--- config.mk ---
export PLATFORM = ihp-sg13g2
export DESIGN_NAME = fetch_unit
export DESIGN_NICKNAME = d
export VERILOG_FILES = /design/src/rtl/fetch_unit.sv
export SDC_FILE = /design/constraint.sdc
export NUM_CORES = 1
export LEC_CHECK = 0
export ABC_AREA = 1
export BUFFER_PORTS_ARGS = -buffer_cell sg13g2_buf_2
export CORE_MARGIN = 18
export CORE_UTILIZATION = 44
export CTS_CLUSTER_DIAMETER = 30
export DETAILED_ROUTE_END_ITERATION = 16
export PLACE_DENSITY = 0.73
export SLEW_MARGIN = 20
export SYNTH_ARGS = -nofsm -noshare
export SYNTH_HDL_FRONTEND = slang
export SYNTH_SLANG_ARGS = --single-unit
--- constraint.sdc ---
create_clock -name clk_i -period 2.3 [get_ports clk_i]
set_clock_uncertainty 0.15 [all_clocks]
set_input_delay 0.46 -clock clk_i [delete_from_list [all_inputs] [get_ports clk_i]]
set_output_delay 0.46 -clock clk_i [all_outputs]
set_load 0.01 [all_outputs]
--- src/rtl/fetch_unit.sv ---
// rtl/fetch_unit.sv - instruction fetch stage: sequential PC requests, in-order response buffer, redirect flush
// Stale responses left over from a redirect are counted down and dropped; memory never sees a cancel.
module fetch_unit #(
   parameter int Xlen = 32,
   parameter int Ilen = 32,
   parameter int DepthLog2 = 2,
   parameter logic [Xlen-1:0] ResetPc = '0
) (
   input  logic              clk_i,
   input  logic              rst_ni,
   input  logic              redirect_valid_i,
   input  logic [Xlen-1:0]   redirect_pc_i,
   output logic              inst_valid_o,
   input  logic              inst_ready_i,
   output logic [Xlen-1:0]   inst_pc_o,
   output logic [Ilen-1:0]   inst_data_o,
   input  logic              instmem_ready_i,
   output logic              instmem_valid_o,
   output logic [Xlen-1:0]   instmem_addr_o,
   output logic [Ilen-1:0]   instmem_wdata_o,
   output logic [Ilen/8-1:0] instmem_wmask_o,
   input  logic [Ilen-1:0]   instmem_rdata_i,
   input  logic              instmem_rvalid_i
);

   localparam int Depth = 2 ** DepthLog2;
   localparam int Cw = DepthLog2 + 1;

   logic                 run_q;
   logic [Xlen-1:0]      pc_q;
   logic [Xlen-1:0]      resp_pc_q;
   logic [Cw-1:0]        count_q;
   logic [Cw-1:0]        inflight_q;
   logic [Cw-1:0]        stale_q;
   logic [DepthLog2-1:0] wr_ptr_q;
   logic [DepthLog2-1:0] rd_ptr_q;
   logic [Xlen+Ilen-1:0] buf_q [Depth];

   logic [Xlen-1:0] target;
   logic [Cw-1:0]   eff_count;
   logic [Cw:0]     occupancy;
   logic            credit;
   logic            accept;
   logic            push;
   logic            pop;
   logic            unused_pc_lsbs;

   assign target         = {redirect_pc_i[Xlen-1:2], 2'b00};
   assign unused_pc_lsbs = ^redirect_pc_i[1:0];

   // A redirect flushes the buffer this cycle, so its entries no longer hold credit.
   assign eff_count = redirect_valid_i ? '0 : count_q;
   assign occupancy = {1'b0, inflight_q} + {1'b0, eff_count};
   assign credit    = run_q && (occupancy < (Cw+1)'(Depth));
   assign accept    = credit && instmem_ready_i;

   assign push = instmem_rvalid_i && !redirect_valid_i && (stale_q == '0);
   assign pop  = (count_q != '0) && inst_ready_i && !redirect_valid_i;

   assign instmem_valid_o = credit;
   assign instmem_addr_o  = redirect_valid_i ? target : pc_q;
   assign instmem_wdata_o = '0;
   assign instmem_wmask_o = '0;

   assign inst_valid_o             = (count_q != '0);
   assign {inst_pc_o, inst_data_o} = buf_q[rd_ptr_q];

   always_ff @(posedge clk_i or negedge rst_ni) begin
      if (!rst_ni) begin
         run_q      <= 1'b0;
         pc_q       <= ResetPc;
         resp_pc_q  <= ResetPc;
         count_q    <= '0;
         inflight_q <= '0;
         stale_q    <= '0;
         wr_ptr_q   <= '0;
         rd_ptr_q   <= '0;
      end else begin
         run_q <= 1'b1;

         if (accept) begin
            pc_q <= instmem_addr_o + Xlen'(4);
         end else if (redirect_valid_i) begin
            pc_q <= target;
         end

         inflight_q <= inflight_q + Cw'(accept) - Cw'(instmem_rvalid_i);

         // Everything still outstanding after this cycle's response belongs to the old path.
         if (redirect_valid_i) begin
            stale_q <= inflight_q - Cw'(instmem_rvalid_i);
         end else if (instmem_rvalid_i && (stale_q != '0)) begin
            stale_q <= stale_q - Cw'(1);
         end

         if (redirect_valid_i) begin
            resp_pc_q <= target;
         end else if (push) begin
            resp_pc_q <= resp_pc_q + Xlen'(4);
         end

         if (redirect_valid_i) begin
            wr_ptr_q <= '0;
            rd_ptr_q <= '0;
            count_q  <= '0;
         end else begin
            if (push) wr_ptr_q <= wr_ptr_q + DepthLog2'(1);
            if (pop)  rd_ptr_q <= rd_ptr_q + DepthLog2'(1);
            count_q <= count_q + Cw'(push) - Cw'(pop);
         end
      end
   end

   always_ff @(posedge clk_i) begin
      if (push) begin
         buf_q[wr_ptr_q] <= {resp_pc_q, instmem_rdata_i};
      end
   end

   push_when_full: assert property (@(posedge clk_i) disable iff (!rst_ni)
      !(push && (count_q == Cw'(Depth))));

endmodule

--- ihp-sg13g2_excerpts/config.mk ---
# From ihp-sg13g2/config.mk (excerpt)
# The design's config.mk overrides what is set with ?=.
export DONT_USE_CELLS += \
sg13g2_lgcp_1 \
sg13g2_sighold \
sg13g2_slgcp_1 \
sg13g2_dfrbp_2
export IO_PLACER_V ?= Metal2
export IO_PLACER_H ?= Metal3
export MIN_ROUTING_LAYER    ?= Metal2
export MAX_ROUTING_LAYER    ?= Metal5
--- ihp-sg13g2_excerpts/tech.lef ---
# From ihp-sg13g2/lef/sg13g2_tech.lef (excerpt)
LAYER Metal2
  TYPE ROUTING ;
  DIRECTION VERTICAL ;
  PITCH 0.48 ;
  WIDTH 0.20 ;
END Metal2
LAYER Metal3
  TYPE ROUTING ;
  DIRECTION HORIZONTAL ;
  PITCH 0.42 ;
  WIDTH 0.20 ;
END Metal3
LAYER Metal4
  TYPE ROUTING ;
  DIRECTION VERTICAL ;
  PITCH 0.48 ;
  WIDTH 0.20 ;
END Metal4
LAYER Metal5
  TYPE ROUTING ;
  DIRECTION HORIZONTAL ;
  PITCH 0.42 ;
  WIDTH 0.20 ;
END Metal5
# From ihp-sg13g2/lef/sg13g2_stdcell.lef (excerpt)
SITE CoreSite
  CLASS CORE ;
  SIZE 0.48 BY 3.78 ;
END CoreSite
--- ihp-sg13g2_excerpts/setRC.tcl ---
# From ihp-sg13g2/setRC.tcl (excerpt)
# Resistance in kohm and capacitance in pF, per um of wire. Final timing uses extracted values instead.
set_layer_rc -layer Metal2 -resistance 2.53519E-03 -capacitance 1.69121E-04
set_layer_rc -layer Metal3 -resistance 1.54329E-03 -capacitance 1.82832E-04
set_layer_rc -layer Metal4 -resistance 6.31424E-04 -capacitance 1.66454E-04
set_layer_rc -layer Metal5 -resistance 6.84051E-04 -capacitance 8.57431E-05
set_wire_rc -signal -resistance 2.07259E-03 -capacitance 1.73072E-04
set_wire_rc -clock -resistance 2.48603E-03 -capacitance 1.44812E-04
--- ihp-sg13g2_excerpts/cells.lib ---
/* An excerpt, not the whole library; the values are those that the flow read. Cells: for some kinds
   of gate, the type with the most instances after synthesis (run 1). Some cells of the worst setup
   path after synthesis (run 1) are included. Some of that path's arcs have their delay table, in
   full. Further tables are examples, with their first few index points only. Other cells,
   attributes and tables are omitted. */
/* ihp-sg13g2/lib/sg13g2_stdcell_typ_1p20V_25C.lib */
library (sg13g2_stdcell_typ_1p20V_25C) {
  delay_model : table_lookup;
  capacitive_load_unit (1,pf);
  leakage_power_unit : "1pW";
  time_unit : "1ns";
  voltage_unit : "1V";
  nom_temperature : 25;
  nom_voltage : 1.2;
  operating_conditions (sg13g2_stdcell_typ_1p20V_25C) {
    process : 1;
    temperature : 25;
    voltage : 1.2;
  }
  lu_table_template (TIMING_DELAY_7x7ds1) {
    variable_1 : input_net_transition;
    variable_2 : total_output_net_capacitance;
  }
  power_lut_template (passive_POWER_7x1ds1) {
    variable_1 : input_transition_time;
  }
  cell (sg13g2_a21oi_1) {
    area : 9.072;
    cell_leakage_power : 114.477;
    pin (Y) {
      direction : "output";
      function : "!((A1*A2)+B1)";
    }
    pin (A1) {
      direction : "input";
      capacitance : 0.00301392;
    }
    pin (A2) {
      direction : "input";
      capacitance : 0.00304949;
    }
    pin (B1) {
      direction : "input";
      capacitance : 0.00287829;
    }
  }
  cell (sg13g2_buf_8) {
    area : 23.5872;
    pin (X) {
      direction : "output";
      function : "A";
      timing () {
        related_pin : "A";
        timing_sense : positive_unate;
        timing_type : combinational;
        cell_rise (TIMING_DELAY_7x7ds1) {
          index_1 ("0.0186, 0.0966, 0.174, 0.3294, 0.6408, 1.263, 2.5074");
          index_2 ("0.001, 0.1872, 0.312, 0.5184, 0.864, 1.44, 2.4");
          values ( \
            "0.0558704, 0.128711, 0.172578, 0.244419, 0.365035, 0.565099, 0.898737", \
            "0.0936785, 0.167695, 0.211413, 0.283443, 0.403843, 0.604508, 0.938082", \
            "0.118276, 0.194256, 0.23788, 0.309986, 0.430223, 0.630608, 0.964049", \
            "0.153844, 0.234287, 0.277558, 0.348997, 0.468887, 0.668695, 1.00243", \
            "0.202884, 0.292883, 0.335451, 0.406911, 0.526009, 0.725633, 1.05896", \
            "0.269509, 0.377137, 0.419155, 0.489546, 0.608051, 0.806617, 1.13888", \
            "0.359444, 0.487487, 0.536873, 0.606497, 0.725066, 0.923544, 1.25452" \
          );
        }
      }
    }
    pin (A) {
      direction : "input";
      capacitance : 0.00856578;
    }
  }
  cell (sg13g2_dfrbpq_1) {
    area : 48.9888;
    cell_leakage_power : 510.516;
    pin (Q) {
      direction : "output";
      function : "IQ";
    }
    pin (CLK) {
      direction : "input";
      capacitance : 0.00276968;
      internal_power () {
        rise_power (passive_POWER_7x1ds1) {
          index_1 ("0.0186, 0.0966, 0.174");
          values ( \
            "0.0110468, 0.0106605, 0.0106869" \
          );
        }
      }
    }
    pin (D) {
      direction : "input";
      capacitance : 0.00141962;
    }
    pin (RESET_B) {
      direction : "input";
      capacitance : 0.00508666;
    }
    ff (IQ,IQN) {
      clear : "RESET_B'";
      clocked_on : "CLK";
      next_state : "D";
    }
  }
  cell (sg13g2_nand2_1) {
    area : 7.2576;
    cell_leakage_power : 81.2456;
    pin (Y) {
      direction : "output";
      function : "!(A*B)";
    }
    pin (A) {
      direction : "input";
      capacitance : 0.00288593;
    }
    pin (B) {
      direction : "input";
      capacitance : 0.00297812;
    }
  }
  cell (sg13g2_nor4_2) {
    area : 21.7728;
    pin (Y) {
      direction : "output";
      function : "!(A+B+C+D)";
      timing () {
        related_pin : "D";
        timing_sense : negative_unate;
        timing_type : combinational;
        cell_rise (TIMING_DELAY_7x7ds1) {
          index_1 ("0.0186, 0.0966, 0.174, 0.3294, 0.6408, 1.263, 2.5074");
          index_2 ("0.001, 0.0468, 0.078, 0.1296, 0.216, 0.36, 0.6");
          values ( \
            "0.0622659, 0.339914, 0.524625, 0.829638, 1.33947, 2.18925, 3.60652", \
            "0.0865372, 0.365531, 0.550956, 0.856861, 1.36738, 2.21835, 3.6346", \
            "0.10441, 0.392836, 0.578081, 0.88404, 1.39485, 2.24543, 3.66182", \
            "0.129409, 0.45039, 0.636735, 0.941819, 1.453, 2.30386, 3.72115", \
            "0.166101, 0.55329, 0.753328, 1.06395, 1.57442, 2.42375, 3.84058", \
            "0.220015, 0.705173, 0.942359, 1.28658, 1.81679, 2.66525, 4.07752", \
            "0.301002, 0.919793, 1.21571, 1.63282, 2.23821, 3.14494, 4.57077" \
          );
        }
      }
    }
    pin (A) {
      direction : "input";
      capacitance : 0.00575888;
    }
    pin (B) {
      direction : "input";
      capacitance : 0.00571716;
    }
    pin (C) {
      direction : "input";
      capacitance : 0.00567206;
    }
    pin (D) {
      direction : "input";
      capacitance : 0.00553397;
    }
  }
  cell (sg13g2_o21ai_1) {
    area : 9.072;
    cell_leakage_power : 126.64;
    pin (Y) {
      direction : "output";
      function : "!((A1+A2)*B1)";
    }
    pin (A1) {
      direction : "input";
      capacitance : 0.00337155;
    }
    pin (A2) {
      direction : "input";
      capacitance : 0.0033406;
    }
    pin (B1) {
      direction : "input";
      capacitance : 0.00320963;
    }
  }
}
# After elaboration in Yosys (flattened, before gate mapping)
# Memory sizes are Yosys's and may differ from the RTL's.
# Cells that the tools add are included.
# W data, S select, Z words.
[word_totals] ff_bits=78 mem_bits_rw=256 output_inout_bits=134 word_cells=49 n_memories=1
[op_classes] n_addsub=11 magnitude_cmp=1 n_mux=14 reduce_logical=14
[mem_list] memory="buf_q" words=4 word_bits=64 read_ports=1 rd_ports_with_merged_regs=0 write_ports=1 line_no="37" text="logic [Xlen+Ilen-1:0] buf_q [Depth];"
[ops] cell="$mux W32" count=4
[ops] cell="$add A32 B3 Y32 const B" count=2
[ops] cell="$mux W3" count=4
[ops] cell="$sub A3 B1 Y3" count=3
[ops] cell="$mux W2" count=4
[ops] cell="$logic_and A1 B1 Y1" count=7
[ops] cell="$add A3 B1 Y3" count=2
[ops] cell="$reduce_bool A2 Y1" count=3
[ops] cell="$reduce_bool A3 Y1" count=2
[ops] cell="$add A2 B1 Y2 const B" count=2
[ops] cell="$add A3 B3 Y4" count=1
[ops] cell="$lt A4 B3 Y1 const B" count=1
[ops] cell="$logic_not A3 Y1" count=1
[ops] cell="$sub A3 B1 Y3 const B" count=1
[ops] cell="$mux W1" count=2
[ops] cell="$logic_not A1 Y1" count=1

# Longest topological paths before layout
# Gate-level depths: netlist (run 1).
[depth] ltp_word=7 depth_mapped=17 mapped_depth_nobuf=15

# Worst setup path before layout (run 1)
# OpenSTA, ideal clock, no wires.
[synth_path] path_kind="in2reg" from="input redirect_valid_i" to="register pc_q[31]" setup_ns=0.119 arrival_time_ns=2.071 path_slack_ns=-0.040 stages=17 path_buffers=3 cell_sequence="buf_4 > inv_4 > o21ai_1 > and3_1 > buf_8 > nand2_2 > nor2_2 > nand2_2 > nor3_2 > nand3_1 > buf_4 > nor4_2 > nand3_1 > nor3_2 > nand2_1 > nand2_1 > nand2_1"
[synth_via] elab_chain_len=6 elab_cells_between_ends=8 classes_between="add/sub (2); order compare (1); mux (3); reduce/logical (2)"
[synth_rtl] item="from (decl)" line_no="11" text="input logic redirect_valid_i,"
[synth_rtl] item="$mux W3" line_no="52" text="assign eff_count = redirect_valid_i ? '0 : count_q;"
[synth_rtl] item="$add A3 B3 Y4" line_no="53" text="assign occupancy = {1'b0, inflight_q} + {1'b0, eff_count};"
[synth_rtl] item="$lt A4 B3 Y1" line_no="54" text="assign credit = run_q && (occupancy < (Cw+1)'(Depth));"
[synth_rtl] item="$logic_and A1 B1 Y1" line_no="54"
[synth_rtl] item="$logic_and A1 B1 Y1" line_no="55" text="assign accept = credit && instmem_ready_i;"
[synth_rtl] item="$mux W32 *" line_no="81" text="if (accept) begin"
[synth_rtl] item="to (signal assigned)" line_no="71" text="pc_q <= ResetPc;"
[synth_rtl] item="to (signal assigned)" line_no="82" text="pc_q <= instmem_addr_o + Xlen'(4);"
[synth_rtl] item="to (signal assigned)" line_no="84" text="pc_q <= target;"
[synth_rtl] item="to (decl)" line_no="30" text="logic [Xlen-1:0] pc_q;"
# Mark *: on every way between the ends. The rest lies on a longest branch, timed or not.
# A chain may end at the register's enable or synchronous reset.

# Final worst setup path (run 1)
[layout_path] from="register resp_pc_q[2]" to="register resp_pc_q[31]"
[layout_via] elab_chain_len=3
[layout_rtl] item="from (decl)" line_no="31" text="logic [Xlen-1:0] resp_pc_q;"
[layout_rtl] item="from (signal assigned)" line_no="72" text="resp_pc_q <= ResetPc;"
[layout_rtl] item="from (signal assigned)" line_no="97" text="resp_pc_q <= target;"
[layout_rtl] item="from (signal assigned)" line_no="99" text="resp_pc_q <= resp_pc_q + Xlen'(4);"
[layout_rtl] item="$add A32 B3 Y32" line_no="99"
[layout_rtl] item="$mux W32" line_no="98" text="end else if (push) begin"
[layout_rtl] item="$mux W32" line_no="96" text="if (redirect_valid_i) begin"
# Every way passes these cells. The select of a mux whose other input is x is not followed.

# Cells and area after synthesis (run 1), for the excerpt's cell types
[synth_cell_usage] lib_cell="nand2_1" count=387 area_um2=2808.7
[synth_cell_usage] lib_cell="dfrbpq_1" count=324 area_um2=15872.4
[synth_cell_usage] lib_cell="a21oi_1" count=251 area_um2=2277.1
[synth_cell_usage] lib_cell="o21ai_1" count=216 area_um2=1959.6
[synth_cell_usage] lib_cell="buf_8" count=1 area_um2=23.6
[synth_cell_usage] lib_cell="nor4_2" count=1 area_um2=21.8
[synth_cell_usage] lib_cell="types not in the excerpt (25)" count=587 area_um2=4872.3
[synth_cell_usage] lib_cell="total" count=1767 area_um2=27835.4

# Worst setup path after synthesis (run 1), arc by arc
# OpenSTA, ideal clock, no wires.
[synth_path_start] path_kind="in2reg" port_arrival_ns=0.4600
[synth_arcs] lib_cell="buf_4" pins="A to X" edges="rise to rise" input_transition_ns=0.0000 fanout=7 load_pF=0.0299 arc_delay_ns=0.0844 out_arrival_ns=0.5444
[synth_arcs] lib_cell="inv_4" pins="A to Y" edges="rise to fall" input_transition_ns=0.0460 fanout=8 load_pF=0.0236 arc_delay_ns=0.0380 out_arrival_ns=0.5824
[synth_arcs] lib_cell="o21ai_1" pins="B1 to Y" edges="fall to rise" input_transition_ns=0.0286 fanout=2 load_pF=0.0051 arc_delay_ns=0.0438 out_arrival_ns=0.6262
[synth_arcs] lib_cell="and3_1" pins="A to X" edges="rise to rise" input_transition_ns=0.0893 fanout=1 load_pF=0.0087 arc_delay_ns=0.1449 out_arrival_ns=0.7711
[synth_arcs] lib_cell="buf_8" pins="A to X" edges="rise to rise" input_transition_ns=0.0549 fanout=5 load_pF=0.0218 arc_delay_ns=0.0817 out_arrival_ns=0.8528
[synth_arcs] lib_cell="nand2_2" pins="A to Y" edges="rise to fall" input_transition_ns=0.0261 fanout=2 load_pF=0.0105 arc_delay_ns=0.0511 out_arrival_ns=0.9039
[synth_arcs] lib_cell="nor2_2" pins="B to Y" edges="fall to rise" input_transition_ns=0.0489 fanout=2 load_pF=0.0108 arc_delay_ns=0.0712 out_arrival_ns=0.9751
[synth_arcs] lib_cell="nand2_2" pins="A to Y" edges="rise to fall" input_transition_ns=0.0667 fanout=3 load_pF=0.0136 arc_delay_ns=0.0719 out_arrival_ns=1.0470
[synth_arcs] lib_cell="nor3_2" pins="C to Y" edges="fall to rise" input_transition_ns=0.0597 fanout=5 load_pF=0.0166 arc_delay_ns=0.1300 out_arrival_ns=1.1770
[synth_arcs] lib_cell="nand3_1" pins="A to Y" edges="rise to fall" input_transition_ns=0.1438 fanout=1 load_pF=0.0036 arc_delay_ns=0.0974 out_arrival_ns=1.2744
[synth_arcs] lib_cell="buf_4" pins="A to X" edges="fall to fall" input_transition_ns=0.0751 fanout=6 load_pF=0.0217 arc_delay_ns=0.1041 out_arrival_ns=1.3784
[synth_arcs] lib_cell="nor4_2" pins="D to Y" edges="fall to rise" input_transition_ns=0.0332 fanout=3 load_pF=0.0110 arc_delay_ns=0.1272 out_arrival_ns=1.5056
[synth_arcs] lib_cell="nand3_1" pins="A to Y" edges="rise to fall" input_transition_ns=0.1662 fanout=3 load_pF=0.0133 arc_delay_ns=0.1746 out_arrival_ns=1.6802
[synth_arcs] lib_cell="nor3_2" pins="C to Y" edges="fall to rise" input_transition_ns=0.1505 fanout=8 load_pF=0.0312 arc_delay_ns=0.2277 out_arrival_ns=1.9079
[synth_arcs] lib_cell="nand2_1" pins="A to Y" edges="rise to fall" input_transition_ns=0.2371 fanout=1 load_pF=0.0028 arc_delay_ns=0.0853 out_arrival_ns=1.9933
[synth_arcs] lib_cell="nand2_1" pins="A to Y" edges="fall to rise" input_transition_ns=0.0647 fanout=1 load_pF=0.0029 arc_delay_ns=0.0418 out_arrival_ns=2.0350
[synth_arcs] lib_cell="nand2_1" pins="A to Y" edges="rise to fall" input_transition_ns=0.0328 fanout=1 load_pF=0.0014 arc_delay_ns=0.0362 out_arrival_ns=2.0712
[synth_path_end] arrival_time_ns=2.0712 required_time_ns=2.0308 path_slack_ns=-0.0404

==> flow_summary.ini, run 1 <==
[timing]
relSlewSlack = 0.890
drv_fanout = 1
hold_viol = 0
rsz0062_at_grt = true
worst_slew_pin_slew_ns = 0.275
holdWs_ns = 0.116
slew_viol_final = 0
timing.fmax_mhz = 437
period_needed_ns = 2.29
setup_viol = 0
fin_crit_sh = 0.996

[cells_and_area]
design_area_um2 = 38500
fin_nets = 2541
nFillCells = 3114
postLayoutCoreUtil = 0.615
multiInputGateArea_um2 = 10000
n_antenna_cell = 0
instances_no_fill = 2542
seq_area_um2 = 15900
syn2layout_area_growth_pct = 38.3
drive_gt1_frac = 0.157

[detailed_routing]
drtAntennaViolNets = 0
drt_first_iter_violations = 606
firstDrtPassIters = 5
routedWlPerCell_um = 22.7
drc = 0
avgViaCountPerCell = 5.40
vias = 13700
routed_wl_um = 57800

[floorplanning]
die_x_um = 288
io_pins = 204
chipHeight_um = 288
core_um2 = 62600
dieArea_um2 = 82700
start_util = 0.444
rows = 66
taps = 0

[critical_path]
r2r_cells = 14
cp_max_fo = 4
setup.worst_path.class = reg -> reg
ff2ff_setup_slack_ns = 0.009
r2r_start = resp_pc_q[2]
cp_data_required_time_ns = 2.43
reg2reg_to = resp_pc_q[31]
critical_path.startpoint_type = flop
cp-end-kind = flop
critPathArrivalTime_ns = 2.42

[worst_hold_path]
hold_path_class = in -> reg
hold_depth = 3
worstHoldStart = redirect_pc_i[10]
min_to = resp_pc_q[10]

[logic_synthesis]
yosys.area.top_type_share = 0.570
synth.top_cells.by_count = nand2_1, dfrbpq_1, a21oi_1
synth.avg_cell_area_um2 = 15.8
yosys_warnings = 1
yosys.cell_count.top_type = nand2_1
ys_seq_area_frac = 0.570
synth_top_area_cell = dfrbpq_1
muxShareOfSynthArea = 0.00391
synthCells = 1767
ys_seq_elements = 324
ys_types = 31
synth_ff_type = dfrbpq_1
synth_simple_gate_area_frac = 0.154
netlist_area_um2 = 27800
synth_area_leaders = dfrbpq_1, nand2_1, a21oi_1
synth_comb_area_leader = compound AO/OA/AOI/OAI gates
synth_xor_area_frac = 0.0183
synth_compound_area_frac = 0.183

[grt]
grt_pass1_vias = 14100
grt_pass1_wl_um = 90100
grtUsageTotal = 0.0901
overflow = 0
grt_max_degree = 17
antenna_found_initial = 0

[power_and_ir_drop]
power_frac_seq = 0.413
ir_drop_mv = 12.2
p_leak_nw = 1810
power_density_nw_per_um2 = 592
p_int_w = 0.0178
switching_share = 0.218
power_switching_w = 0.00496
clockPowerShare = 0.447
pwr-share-comb = 0.139

[place]
port_buffers = 163
place_hpwl_um = 42800
gp_congestion = 0.532
place_inst = 2337
place_area_um2 = 32500

[clock_tree]
cts_made_buffers = 113
cts_tree = done
cts_max_level = 4
clock_latency_ns = 0.41
cts_root_buf = buf_8
cts.sinks = 324
clockBufferDepth = 3
cts.clk_slew.worst_paths_ns = 0.02

[status]
violations = max-fanout violations
status = complete, but fails checks

[run]
cap_violations = 0
-- placed cells by master (no fill, tap or decap), types with 90 or more instances in the layout --
master    netlist  layout
nor2_1         90      90
a21oi_1       251     251
dfrbpq_1      324     321
buf_2           2     192
tiehi           1     249
buf_1         148     241
inv_1         138     166
o21ai_1       216     216
nand2_1       387     384
buf_16          0     112
-- cells by family after synthesis --
| group | Yosys count |
|---|---|
| mux | 6 |
| other cells | 2 |
| compound gates | 546 |
| xor+xnor | 35 |
| flops | 324 |
| buf+inv | 295 |
| simple gates | 559 |
-- how the worst max path moves through the flow --
stage | from | to | cells past startpoint
floorplan | redirect_valid_i | pc_q[30] | 17
global placement | redirect_valid_i | pc_q[31] | 15
detailed placement | redirect_valid_i | buf_q[0][9] | 14
CTS | resp_pc_q[2] | resp_pc_q[31] | 14
global route | resp_pc_q[2] | resp_pc_q[31] | 14
finish | resp_pc_q[2] | resp_pc_q[31] | 14
-- layer usage --
metal   wire, um  up-vias  global-route usage  part of all wire
Metal4      1760        0             0.00291             0.031
Metal1         -     7312                   -                 -
Metal3     24900      287               0.143              0.43
Metal5         0        -                   0                 0
Metal2     31100     6133               0.222              0.54
-- sequential cells by signal (all words and copies together) (netlist names) --
name and flops:
wr_ptr_q 2, stale_q 3, pc_q 32, count_q 3, inflight_q 3, rd_ptr_q 2, run_q 1, buf_q 248
resp_pc_q 30
-- power groups by stage --
stage	registers, W	clock network (W)	logic, W
after floorplan	0.00935	0	0.00179
after global placement	0.00944	0	0.00308
after detailed placement	0.00947	0	0.00316
after CTS	0.00943	0.0103	0.00321
after global routing	0.00951	0.0106	0.00356
final	0.00943	0.0102	0.00317
-- worst max-delay path: stages, from the launching register on --
cell      delay, ns
dfrbpq_2       0.19
nand3_1        0.13
nor3_2         0.13
nand4_1        0.17
nor3_2         0.18
nand4_1        0.21
nor3_2         0.17
nand4_1        0.12
buf_2          0.12
nor3_2         0.15
nand4_1        0.21
nand2_1        0.10
nand2_2        0.06
nand2_2        0.04
nand2_2        0.04
-- cell type report --
cell class,count,area share
clock buffers,124,0.139
clock inverters,62,0.0108
inverters,141,0.0205
multi-input cells,1146,0.261
flip-flops and latches,324,0.412
tie cells,287,0.0541
repair buffers,458,0.102
-- through the flow --
stage	setup TNS (ns)	total power (W)	worst slack, ns
2_1_floorplan	0	0.0111	0.00158
3_3_place_gp	-0.116	0.0125	-0.0335
3_5_place_dp	-1.82	0.0126	-0.184
4_1_cts	0	0.0229	0.0101
5_1_grt	-0.306	0.0236	-0.120
6_report	0	0.0228	0.00906
-- timing repair --
item                       CTS  global route
pin swaps                    2            12
setup buffers                3            16
setup endpoints to repair   11            44
resized for setup            2            19
hold buffers                 0             0
No activity file was read; power rests on OpenSTA's default activity.
==> run 2, diff against run 1 <==
--- a/config.mk
+++ b/config.mk
@@ -8,10 +8,10 @@
 export ABC_AREA = 1
 export BUFFER_PORTS_ARGS = -buffer_cell sg13g2_buf_2
 export CORE_MARGIN = 18
-export CORE_UTILIZATION = 44
+export CORE_UTILIZATION = 52
 export CTS_CLUSTER_DIAMETER = 30
 export DETAILED_ROUTE_END_ITERATION = 16
-export PLACE_DENSITY = 0.73
+export PLACE_DENSITY = 0.74
 export SLEW_MARGIN = 20
 export SYNTH_ARGS = -nofsm -noshare
 export SYNTH_HDL_FRONTEND = slang
==> constraint.sdc (replaced) <==
create_clock -name clk_i -period 2.3 [get_ports clk_i]
set_clock_uncertainty 0.15 [all_clocks]
set_input_delay 0.345 -clock clk_i [delete_from_list [all_inputs] [get_ports clk_i]]
set_output_delay 0.345 -clock clk_i [all_outputs]
set_load 0.01 [all_outputs]
==> run 2 against run 1 <==
Against the previous run: the flow still finishes with violations (max-fanout violations); clock power barely moved; sequential share of layout area about the same; clock-buffer cell count stayed put; via count rose by 1.6%; die area decreased by 14%; sequential power is essentially flat; first-iteration DRC count grew 16%; power decreased by 0.39%; critical path depth shrank 1; critical path type unchanged; largest cell class unchanged; largest power group unchanged; highest routed layer unchanged.
==> flow_summary.ini, run 2 (same netlist as run 1, synthesis figures left out) <==
[detailed_routing]
wl_metal2_um = 31700
highest_layer = Metal4
drtAntennaViolNets = 0
routed_wl_um = 58500
vias = 14000
routed-wl-metal4_um = 1940
firstDrtPassIters = 5
drc = 0
routedWlPerCell_um = 23.2
drt_first_iter_violations = 701
avgViaCountPerCell = 5.52
metal3_length_um = 24900

[clock_tree]
clockBufferDepth = 3
cts_tree = done
cts_max_level = 4
cts.clk_slew.worst_paths_ns = 0.02
cts_root_buf = buf_8
clock_latency_ns = 0.40
cts.sinks = 324
cts_made_buffers = 111

[place]
place_hpwl_um = 41900
port_buffers = 163
gp_congestion = 0.534
place_area_um2 = 31900

[grt]
grt_max_degree = 17
antenna_found_initial = 0
grtUsageTotal = 0.104
overflow = 0
grt_pass1_vias = 14100
grt_pass1_wl_um = 91600

[cells_and_area]
final_cell_mix = nand2_1, dfrbpq_1, tiehi
layout_commonest_cell = nand2_1
drive_gt1_frac = 0.149
fin_nets = 2526
n_antenna_cell = 0
design_area_um2 = 38500
reg_top3 = buf_q x248, pc_q x32, resp_pc_q x30
regMostFlops = buf_q
syn2layout_area_growth_pct = 38.3
largest_reg_flops = 248

[critical_path]
cp_max_fo = 5
crit_path_cell_trace = nand3_1, nor3_2, nand4_1, nor3_2, nand4_1, nor3_2, nand4_1, nor3_2, buf_2, nand2_2, nand2_2, nand3_1, o21ai_1
path_buf_inv = 1
path_common_cell = nor3_2
setup.worst_path.class = reg -> reg
cpPeakStageDelay_ns = 0.21
cp_data_required_time_ns = 2.41
cp-end-kind = flop
cp_slowest_cell = nand4_1
critical_path.startpoint_type = flop
critPathArrivalTime_ns = 2.32
cp_top_family = simple AND/OR/NAND/NOR gates

[timing]
rsz0062_at_grt = true
holdWs_ns = 0.0375
relSlewSlack = 0.890
timing.fmax_mhz = 453
period_needed_ns = 2.21
worst_slew_pin_slew_ns = 0.276
hold_viol = 0
setup_viol = 0
drv_fanout = 1
fin_crit_sh = 0.959
slew_viol_final = 0

[floorplanning]
taps = 0
dieArea_um2 = 71500
start_util = 0.532
core_um2 = 52400
chipHeight_um = 267
io_pins = 204
die_x_um = 267
rows = 60

[power_and_ir_drop]
power_density_nw_per_um2 = 590
power_switching_w = 0.00491
power_frac_seq = 0.415
clockPowerShare = 0.446
ir_drop_mv = 16.2
switching_share = 0.216
pwr-share-comb = 0.139
p_leak_nw = 1190
p_int_w = 0.0178

[worst_hold_path]
hold_path_class = in -> reg

[status]
violations = max-fanout violations
status = complete, but fails checks

[run]
cap_violations = 0
==> run 2: cell count changes in the layout (fill, tap and decap cells not counted), sizes merged <==
cell	previous run	this run
buf	582	538
dlygate4sd3	0	31
inv	203	200
==> run 2: per-stage QoR <==
stage          total power [W]  cells  setup WS [ns]  setup TNS, ns   util
4_1_cts                 0.0227   2482         0.0165              0  0.723
5_1_grt                 0.0235   2526         -0.138         -0.739  0.735
2_1_floorplan           0.0111   2052         0.0746              0      -
6_report                0.0227   2526         0.0941              0  0.735
3_3_place_gp            0.0124   2287         0.0602              0  0.610
3_5_place_dp            0.0125   2287       -0.00278       -0.00278  0.610
==> run 2: power groups by stage <==
stage / sequential, W / combinational, W / clock (W)
6_report: 0.00944 / 0.00316 / 0.0101
5_1_grt: 0.00951 / 0.00354 / 0.0104
4_1_cts: 0.00943 / 0.00313 / 0.0102
3_5_place_dp: 0.00948 / 0.00305 / 0
3_3_place_gp: 0.00944 / 0.00298 / 0
2_1_floorplan: 0.00935 / 0.00179 / 0
==> run 2: routing by layer <==
metal   vias up  global-route usage
Metal5        -                   0
Metal4        0             0.00240
Metal3      315               0.161
Metal2     6347               0.266
Metal1     7288                   -
==> run 2: worst register-to-register path: stages, from the launching register on <==
cell and delay (ns):
dfrbpq_2 0.20, nand3_1 0.15, nor3_2 0.14, nand4_1 0.18, nor3_2 0.16, nand4_1 0.21, nor3_2 0.15, nand4_1 0.20
nor3_2 0.17, buf_2 0.13, nand2_2 0.06, nand2_2 0.04, nand3_1 0.07, o21ai_1 0.08
==> run 2: layout make-up <==
type                            instances  area (um^2)
Tie cell                              287         2080
Timing Repair Buffer                  445         3920
Multi-Input combinational cell       1146        10100
Clock buffer                          124         5360
Inverter                              141          786
Clock inverter                         59          368
Fill cell                            2188        13900
Sequential cell                       324        15900
==> run 2: worst paths after layout <==
kind / slack, ns / startpoint / cells past startpoint / to
min in group asynchronous: 0.38 / rst_ni / 2 / pc_q[30]
worst min-delay path: 0.04 / redirect_pc_i[19] / 3 / resp_pc_q[19]
worst max register to register: 0.09 / resp_pc_q[2] / 13 / resp_pc_q[28]
max in group asynchronous: 1.06 / rst_ni / 4 / pc_q[8]
worst max-delay path: 0.09 / resp_pc_q[2] / 13 / resp_pc_q[28]
worst min register to register: 0.12 / pc_q[0] / 1 / pc_q[0]
==> run 2: what timing repair did <==
item / 4_1_cts / 5_1_grt
resized for setup: 4 / 29
hold buffers: 12 / 19
pin swaps: 0 / 21
setup buffers: 0 / 25
setup endpoints to repair: 6 / 31
hold endpoints to repair: 21 / 47
==> run 3, diff against run 2 <==
--- a/config.mk
+++ b/config.mk
@@ -8,10 +8,12 @@
 export ABC_AREA = 1
 export BUFFER_PORTS_ARGS = -buffer_cell sg13g2_buf_2
 export CORE_MARGIN = 18
-export CORE_UTILIZATION = 52
+export CORE_UTILIZATION = 30
+export CTS_BUF_LIST = sg13g2_buf_8
 export CTS_CLUSTER_DIAMETER = 30
 export DETAILED_ROUTE_END_ITERATION = 16
-export PLACE_DENSITY = 0.74
+export PLACE_DENSITY = 0.45
+export SETUP_SLACK_MARGIN = 0.02
 export SLEW_MARGIN = 20
 export SYNTH_ARGS = -nofsm -noshare
 export SYNTH_HDL_FRONTEND = slang
==> run 3 against run 2 <==
Against the previous run: the flow still finishes with violations (max-fanout violations); sequential power hardly changed; via count is 1.9% lower; routed wire length is 4.7% higher; critical path depth is 2 higher; register-to-register slack worse by 0.02 ns; sequential share of layout area is 0.43 points higher; power is 7.7% lower; utilization is 32 points lower; combinational power is 2% higher; clock-buffer cell count is 59 higher; sequential cell count stayed put; die area is 62% higher; largest cell class unchanged.
==> flow_summary.ini, run 3 (same netlist as run 1, synthesis figures left out) <==
[timing]
setup_viol = 0
period_needed_ns = 2.23
worst_slew_pin_slew_ns = 0.264
rsz0062_at_grt = true
slew_viol_final = 0
setup_ws_ns = 0.0735
timing.fmax_mhz = 449
fin_crit_sh = 0.968
relSlewSlack = 0.895
drv_fanout = 1
hold_viol = 0
tns_ns = 0

[grt]
overflow = 0
grt_max_degree = 17
grtUsageTotal = 0.0695
grt_pass1_wl_um = 95500
antenna_found_initial = 0
grt_pass1_vias = 14800

[detailed_routing]
vias = 13700
wl_metal2_um = 30600
routed_wl_um = 61200
routed-wl-metal4_um = 524
routedWlPerCell_um = 23.4
drc = 0
metal3_length_um = 30100
avgViaCountPerCell = 5.22
drtAntennaViolNets = 0
drt_first_iter_violations = 414
firstDrtPassIters = 4

[cells_and_area]
layout_commonest_cell = nand2_1
nFillCells = 5830
drive_gt1_frac = 0.181
largest_reg_flops = 248
seq_area_um2 = 15900
reg_top3 = buf_q x248, pc_q x32, resp_pc_q x30
multiInputGateArea_um2 = 10100
syn2layout_area_growth_pct = 36.9
final_cell_mix = nand2_1, dfrbpq_1, a21oi_1, tiehi, o21ai_1
fin_nets = 2615
n_antenna_cell = 0
regMostFlops = buf_q

[floorplanning]
taps = 0
die_x_um = 341
chipHeight_um = 341
core_um2 = 92000
io_pins = 204
dieArea_um2 = 116000
rows = 80
start_util = 0.303

[critical_path]
critical_path.startpoint_type = flop
cp_data_required_time_ns = 2.45
r2r_cells = 15
cpPeakStageDelay_ns = 0.21
reg2reg_to = resp_pc_q[31]
cp_slowest_cell = nor3_2
critPathArrivalTime_ns = 2.38
cp-end-kind = flop
setup.worst_path.class = reg -> reg
cp_max_fo = 4
r2r_start = resp_pc_q[4]
crit_path_cell_trace = nand3_1, nor3_2, nand4_1, buf_2, nor3_2, nand4_1, buf_2, nor3_2, nand4_1, nor3_2, nand4_1, nand2_1, nand2_1, nand2_1, nand2_1
ff2ff_setup_slack_ns = 0.07

[clock_tree]
cts_tree = done
cts.clk_slew.worst_paths_ns = 0.02
clock_latency_ns = 0.42
cts_root_buf = buf_8
cts.sinks = 324
clockBufferDepth = 4
cts_max_level = 5
cts_made_buffers = 165

[power_and_ir_drop]
ir_drop_mv = 7.86
p_leak_nw = 3570
p_total_w = 0.0210
power_density_nw_per_um2 = 550

[status]
status = complete, but fails checks
violations = max-fanout violations

[place]
place_hpwl_um = 45500
gp_congestion = 0.504
port_buffers = 163
pre_cts_ws_ns = 0.0359

[run]
cap_violations = 0

[worst_hold_path]
hold_path_class = in -> reg
worstHoldStart = redirect_pc_i[22]
min_to = resp_pc_q[22]
hold_depth = 5
run 3: cell types whose count changed in the layout (fill, tap and decap cells not counted), moves of 2 or more:
cell,previous run,this run
dfrbpq_1,318,316
nand2_1,378,380
buf_8,15,193
inv_1,170,173
buf_2,181,199
buf_16,112,0
buf_1,226,201
nand2_2,13,11
dlygate4sd3_1,31,48
inv_2,27,23
dfrbpq_2,6,8
buf_4,4,22
run 3: cell type report:
class,count,share of cell area
multi-input combinational,1146,0.264
timing repair buffer,480,0.121
tie,287,0.0547
inverter,141,0.0206
sequential,324,0.417
clock inverter,58,0.00938
clock buffer,183,0.113
run 3: stage by stage:
stage / instances / area [um^2] / utilization / hold slack, ns
2_1_floorplan: 2052 / 29900 / - / 0.118
3_3_place_gp: 2305 / 32400 / 0.352 / 0.113
3_5_place_dp: 2305 / 32400 / 0.352 / 0.122
4_1_cts: 2590 / 37800 / 0.410 / 0.000125
5_1_grt: 2619 / 38100 / 0.414 / 0.00576
6_report: 2619 / 38100 / 0.414 / 0.0508
run 3: critical path, delay by kind of cell, from the launching register on:
kind,cells,cell delay (ns)
flops,1,0.19
simple gates,13,1.53
buf+inv,2,0.23
run 3: worst max path at each step:
stage | end | slack, ns | startpoint
finish | resp_pc_q[31] | 0.07 | resp_pc_q[4]
global route | pc_q[31] | -0.08 | count_q[1]
CTS | resp_pc_q[31] | 0.02 | resp_pc_q[2]
detailed placement | resp_pc_q[31] | 0.04 | resp_pc_q[2]
global placement | pc_q[31] | 0.04 | redirect_valid_i
floorplan | pc_q[31] | 0.07 | redirect_valid_i
run 3: what timing repair did:
action,4_1_cts,5_1_grt
pin swaps,1,20
endpoints found under the hold margin,130,7
setup buffers,1,24
hold buffers,43,5
setup endpoints to repair,16,59
gates resized for setup,2,30
run 3: power breakdown:
group          switching (W)  internal, W  total (W)
clock network        0.00243      0.00590    0.00834
registers           0.000363      0.00905    0.00941
logic                0.00191      0.00131    0.00322
run 3: per-layer routing:
layer	track usage	vias to the layer above	share of wire
Metal5	0	-	0
Metal1	-	7483	-
Metal4	0.0000364	0	0.0086
Metal2	0.152	6099	0.50
Metal3	0.128	102	0.49
